### src/rtl/board_reader.sv
// board_reader -- read-side scanner for the 160x120 (3-bit) game-board RAM.
//
// On a start pulse in IDLE, sweeps every cell in row-major order (x fastest),
// one RAM read per cycle in which grant is high. Each read is forwarded one
// cycle later to the VGA adapter as a pixel write. Optionally tallies cells
// owned by each of four players.
//
// Ports:
//   CLOCK_50        in   system clock (rising edge)
//   resetn          in   async active-low reset
//   start           in   begin a frame scan (sampled only in IDLE)
//   grant           in   RAM port belongs to this block this cycle
//   ram_q[2:0]      in   RAM read data, valid the cycle after the address
//   ram_address     out  {x[7:0], y[6:0]}
//   vga_x/y/colour  out  pixel coordinates and colour
//   vga_plot        out  pixel write strobe
//   busy            out  high outside IDLE
//   done            out  one-cycle pulse at frame end
//   p1..p4_count    out  owned cells per player, last completed frame
//
// Build option: define BOARD_READER_TURF_COUNT_EN to build the territory
// counters; otherwise the count outputs are tied to zero.

module board_reader #(
    parameter int WIDTH  = 160,
    parameter int HEIGHT = 120
) (
    input  logic        CLOCK_50,
    input  logic        resetn,
    input  logic        start,
    input  logic        grant,
    input  logic [2:0]  ram_q,
    output logic [14:0] ram_address,
    output logic [7:0]  vga_x,
    output logic [6:0]  vga_y,
    output logic [2:0]  vga_colour,
    output logic        vga_plot,
    output logic        busy,
    output logic        done,
    output logic [14:0] p1_count,
    output logic [14:0] p2_count,
    output logic [14:0] p3_count,
    output logic [14:0] p4_count
);

    localparam logic [7:0] X_LAST = 8'(WIDTH - 1);
    localparam logic [6:0] Y_LAST = 7'(HEIGHT - 1);

    typedef enum logic [1:0] {S_IDLE, S_SCAN, S_DRAIN, S_DONE} state_t;

    state_t     state, state_nxt;
    logic [7:0] x;
    logic [6:0] y;
    logic       issue;
    logic       last_cell;

    // Plot pipeline stage: one cycle behind the issued read.
    logic       plot_q;
    logic [7:0] px;
    logic [6:0] py;
    logic [2:0] col_q;

    assign issue     = (state == S_SCAN) && grant;
    assign last_cell = (x == X_LAST) && (y == Y_LAST);

    // ---------------- FSM ----------------
    always_ff @(posedge CLOCK_50 or negedge resetn) begin
        if (!resetn) state <= S_IDLE;
        else         state <= state_nxt;
    end

    always_comb begin
        state_nxt = state;
        busy      = 1'b1;
        done      = 1'b0;
        case (state)
            S_IDLE: begin
                busy = 1'b0;
                if (start) state_nxt = S_SCAN;
            end
            S_SCAN:  if (issue && last_cell) state_nxt = S_DRAIN;
            S_DRAIN: state_nxt = S_DONE;
            S_DONE: begin
                done      = 1'b1;
                state_nxt = S_IDLE;
            end
            default: state_nxt = S_IDLE;
        endcase
    end

    // ---------------- scan counter ----------------
    // The address is the counter itself, so it naturally holds while grant is low.
    always_ff @(posedge CLOCK_50 or negedge resetn) begin
        if (!resetn) begin
            x <= '0;
            y <= '0;
        end else if (state == S_IDLE && start) begin
            x <= '0;
            y <= '0;
        end else if (issue) begin
            if (x == X_LAST) begin
                x <= '0;
                y <= (y == Y_LAST) ? '0 : y + 7'd1;
            end else begin
                x <= x + 8'd1;
            end
        end
    end

    assign ram_address = {x, y};

    // ---------------- plot pipeline ----------------
    always_ff @(posedge CLOCK_50 or negedge resetn) begin
        if (!resetn) begin
            plot_q <= 1'b0;
            px     <= '0;
            py     <= '0;
            col_q  <= '0;
        end else begin
            plot_q <= issue;
            if (issue) begin
                px <= x;
                py <= y;
            end
            if (plot_q) col_q <= ram_q;
        end
    end

    // RAM data arrives in the plot cycle itself, so colour passes straight
    // through while plotting and holds the last plotted value otherwise.
    assign vga_plot   = plot_q;
    assign vga_x      = px;
    assign vga_y      = py;
    assign vga_colour = plot_q ? ram_q : col_q;

    // ---------------- territory counters ----------------
`ifdef BOARD_READER_TURF_COUNT_EN
    localparam logic [3:0][2:0] OWN_CODE = {3'b110, 3'b100, 3'b010, 3'b001};

    logic [3:0][14:0] run_cnt;
    logic [3:0][14:0] out_cnt;
    logic [3:0]       hit;

    always_comb begin
        hit = '0;
        for (int p = 0; p < 4; p++)
            hit[p] = plot_q && (ram_q == OWN_CODE[p]);
    end

    // The last cell is plotted during DRAIN, so its hit is folded into the
    // published value on the same edge that clears the running count.
    always_ff @(posedge CLOCK_50 or negedge resetn) begin
        if (!resetn) begin
            run_cnt <= '0;
            out_cnt <= '0;
        end else if (state == S_DRAIN) begin
            for (int p = 0; p < 4; p++)
                out_cnt[p] <= run_cnt[p] + 15'(hit[p]);
            run_cnt <= '0;
        end else begin
            for (int p = 0; p < 4; p++)
                if (hit[p]) run_cnt[p] <= run_cnt[p] + 15'd1;
        end
    end

    assign p1_count = out_cnt[0];
    assign p2_count = out_cnt[1];
    assign p3_count = out_cnt[2];
    assign p4_count = out_cnt[3];
`else
    assign p1_count = '0;
    assign p2_count = '0;
    assign p3_count = '0;
    assign p4_count = '0;
`endif

endmodule

### config.mk
export PLATFORM = asap7
export DESIGN_NAME = board_reader
export DESIGN_NICKNAME = d
export VERILOG_FILES = /design/src/rtl/board_reader.sv
export SDC_FILE = /design/constraint.sdc
export NUM_CORES = 1
export LEC_CHECK = 0
export BUFFER_PORTS_ARGS = -buffer_cell BUFx2_ASAP7_75t_R
export CORE_ASPECT_RATIO = 0.6
export CORE_MARGIN = 1
export CORE_UTILIZATION = 54
export CORNER = TC
export DETAILED_ROUTE_END_ITERATION = 8
export GPL_ROUTABILITY_DRIVEN = 0
export HOLD_SLACK_MARGIN = 12.0
export PLACE_DENSITY = 0.88
export SLEW_MARGIN = 15
export SYNTH_ARGS = -nofsm -noshare
export SYNTH_HDL_FRONTEND = slang
export SYNTH_SLANG_ARGS = --single-unit
### constraint.sdc
# times in ps, capacitances in fF
create_clock -name CLOCK_50 -period 598 [get_ports CLOCK_50]
set_input_delay 59.8 -clock CLOCK_50 [delete_from_list [all_inputs] [get_ports CLOCK_50]]
set_output_delay 59.8 -clock CLOCK_50 [all_outputs]
set_load 0.5 [all_outputs]
==> insert_results.sql <==
INSERT INTO impl_metrics (metric_group, metric, value, unit) VALUES
('floorplan', 'floorplan.initialDensity', '56.93', '%'),
('floorplan', 'design.core.area', '56.03', 'um2'),
('setup_path', 'r2r_start', 'state[0]', ''),
('placement', 'worst_case_setup_slack_after_placement', '230.0', 'ps'),
('logic_synthesis', 'synth-seq-cells', '36', ''),
('setup_path', 'reg2reg_depth', '4', ''),
('setup_path', 'cp_slowest_stage_delay', '137', 'ps'),
('logic_synthesis', 'ys_seq_area_share', '42.78', '%'),
('min_path', 'hold-path-endpoint', 'col_q[0]', ''),
('finish', 'final_util', '63.75', '%'),
('run', 'max_cap_violations', '0', ''),
('setup_path', 'cp_data_arrival_time', '417', 'ps'),
('floorplan', 'rows', '21', ''),
('power_and_ir_drop', 'pwr-share-comb', '30.1', '%'),
('finish', 'layout_commonest_cell', 'TIELOx1_ASAP7_75t_R', ''),
('power_and_ir_drop', 'clock_power_share', '23.9', '%'),
('global_routing', 'grt_pass1_vias', '2032', ''),
('global_routing', 'grt_start_max_net_pins', '37', ''),
('setup_path', 'worstSetupPathType', 'flip-flop to flip-flop', ''),
('sta', 'grt_setup_unrepaired', 'no', ''),
('route', 'detail_route.vias_per_cell', '6.054', ''),
('global_routing', 'total_track_usage', '7.975', '%'),
('route', 'sum_of_m3_wire_segment_lengths_after_detailed_routing', '248', 'um'),
('setup_path', 'regToRegSetupSlack', '220', 'ps'),
('logic_synthesis', 'top_ff_cell_synth', 'DFFASRHQNx1_ASAP7_75t_R', ''),
('route', 'route.vias.total', '2246', ''),
('sta', 'setup_total_negative_slack', '0', 'ps'),
('route', 'drc', '0', ''),
('finish', 'layout.cell_area.non_filler', '35.72', 'um2'),
('setup_path', 'critPathRequiredTime', '637', 'ps'),
('floorplan', 'dieArea', '94.82', 'um2'),
('cts', 'clock_path_buffers', '2', ''),
('route', 'routed_wirelength', '620', 'um'),
('power_and_ir_drop', 'vdd.ir_drop.worst', '1.579', 'mV'),
('setup_path', 'worstReg2RegEnd', 'y[3]', ''),
('setup_path', 'path_delay_family', 'simple AND/OR/NAND/NOR gates', ''),
('cts', 'post-cts-setup-buffers', '0', ''),
('cts', 'post_cts_resized', '0', ''),
('sta', 'final_setup_violation_count', '0', ''),
('power_and_ir_drop', 'p_leak', '22.37', 'nW'),
('power_and_ir_drop', 'total_switching_power', '0.05872', 'mW'),
('finish', 'area_growth', '11.97', '%'),
('cts', 'root_buffer', 'BUFx2_ASAP7_75t_R', ''),
('logic_synthesis', 'postSynth.asyncResetShare', '100.0', '%'),
('route', 'drt_iter0_drcs', '62', ''),
('finish', 'layout.nets', '335', ''),
('logic_synthesis', 'synthDistinctLibCells', '29', ''),
('logic_synthesis', 'synthCells', '256', ''),
('sta', 'post-route-min-period', '377.6', 'ps'),
('floorplan', 'die_span_in_y', '7.953', 'um'),
('cts', 'ctsHtreeMaxLevel', '2', ''),
('min_path', 'min_delay_path_depth', '3', ''),
('sta', 'final_cycle_utilization_of_the_critical_path', '63.14', '%'),
('finish', 'layout_filler_cell_count', '306', ''),
('route', 'routed-wl-m4', '96', 'um'),
('power_and_ir_drop', 'power.share.sequential', '46.0', '%'),
('global_routing', 'grt_pass1_wl', '951', 'um'),
('sta', 'slew-limit-headroom', '41.11', '%'),
('placement', 'detailed_place_hpwl', '492.8', 'um'),
('floorplan', 'io-pin-count', '103', ''),
('power_and_ir_drop', 'switching_share', '33.76', '%'),
('placement', 'instance_area_at_placement', '35.01', 'um2'),
('run_status', 'run_status', 'complete, no violations', ''),
('cts', 'insertion_delay', '53', 'ps'),
('cts', 'tritoncts', 'done', ''),
('min_path', 'hold_path.startpoint', 'ram_q[0]', ''),
('finish', 'seqCellArea', '13.65', 'um2'),
('route', 'antenna_left', '0', ''),
('finish', 'mostFrequentLayoutCells', 'TIELOx1_ASAP7_75t_R, BUFx2_ASAP7_75t_R, DFFASRHQNx1_ASAP7_75t_R, TIEHIx1_ASAP7_75t_R, INVx1_ASAP7_75t_R', ''),
('logic_synthesis', 'mappedNetlistArea', '31.90', 'um2'),
('cts', 'cts.clk_slew.worst_paths', '36', 'ps');
## metrics by stage
step,power (mW),cells
floorplan,0.1219,350
global placement,0.1332,363
detailed placement,0.1340,363
CTS,0.1744,371
global route,0.1812,371
finish,0.1740,371
## power groups by stage
stage                     clock network, mW  logic (mW)  registers (mW)
after CTS                            0.0421      0.0524          0.0799
after global routing                 0.0447      0.0556          0.0809
final                                0.0416      0.0523          0.0800
after detailed placement                  0      0.0522          0.0818
after floorplan                           0      0.0423          0.0796
after global placement                    0      0.0516          0.0815
## logic make-up after synthesis
group / Yosys count / synth area share (%)
AO/OA/AOI/OAI: 42 / 14.85
flip-flops: 36 / 42.78
AND/OR/NAND/NOR: 72 / 20.93
other: 2 / 0.2742
buffers and inverters: 104 / 21.16
## routing by layer
metal	up-vias	track usage, %	share of wire, %
M7	-	0	0
M6	0	0	0
M5	0	3.926	10
M4	78	3.876	15
M3	226	12.98	40
M2	1119	19.07	34
M1	823	-	-
## sequential cells by signal, summed over array words and instances, names as in the netlist
register and flops:
vga_x 8, x 8, vga_y 7, y 7
col_q 3, state 2, vga_plot 1
## cells in the mapped netlist, types with 2 or more instances
library cell	number	area share [%]
BUFx2_ASAP7_75t_R	67	15
DFFASRHQNx1_ASAP7_75t_R	36	43
INVx1_ASAP7_75t_R	32	4.4
OR3x1_ASAP7_75t_R	26	7.1
OA21x2_ASAP7_75t_R	21	6.7
NAND2x1_ASAP7_75t_R	11	3.0
AND3x1_ASAP7_75t_R	10	2.7
AO21x1_ASAP7_75t_R	6	1.6
OAI21x1_ASAP7_75t_R	6	2.2
AND2x2_ASAP7_75t_R	5	1.4
NOR2x1_ASAP7_75t_R	5	1.4
OR4x1_ASAP7_75t_R	5	1.6
AND5x1_ASAP7_75t_R	3	1.1
AOI211x1_ASAP7_75t_R	3	1.6
BUFx3_ASAP7_75t_R	3	0.82
AOI21x1_ASAP7_75t_R	2	0.73
OR2x2_ASAP7_75t_R	2	0.55
OR5x1_ASAP7_75t_R	2	0.73
## worst max-delay path by stage
| stage | endpoint | slack, ps | from | cells after the start |
|---|---|---|---|---|
| after CTS | y[3] | 227 | state[0] | 4 |
| after global placement | y[3] | 239 | state[0] | 4 |
| final | y[3] | 220 | state[0] | 4 |
| after global routing | y[3] | 210 | state[0] | 4 |
| after floorplan | y[6] | 333 | x[3] | 5 |
| after detailed placement | y[3] | 230 | state[0] | 4 |
## worst min-delay path: stages
cell and delay (ps):
BUFx2_ASAP7_75t_R 15, NAND2x1_ASAP7_75t_R 10, OAI21x1_ASAP7_75t_R 9
## cell type report
| type | count | share of cell area [%] |
|---|---|---|
| Sequential cell | 36 | 38.20 |
| Multi-Input combinational cell | 114 | 31.96 |
| Tie cell | 96 | 11.76 |
| Timing Repair Buffer | 42 | 8.571 |
| Inverter | 33 | 4.082 |
| Tap cell | 42 | 3.429 |
| Clock buffer | 7 | 1.796 |
| Clock inverter | 1 | 0.2041 |
Power figures use the tool's default switching activity.
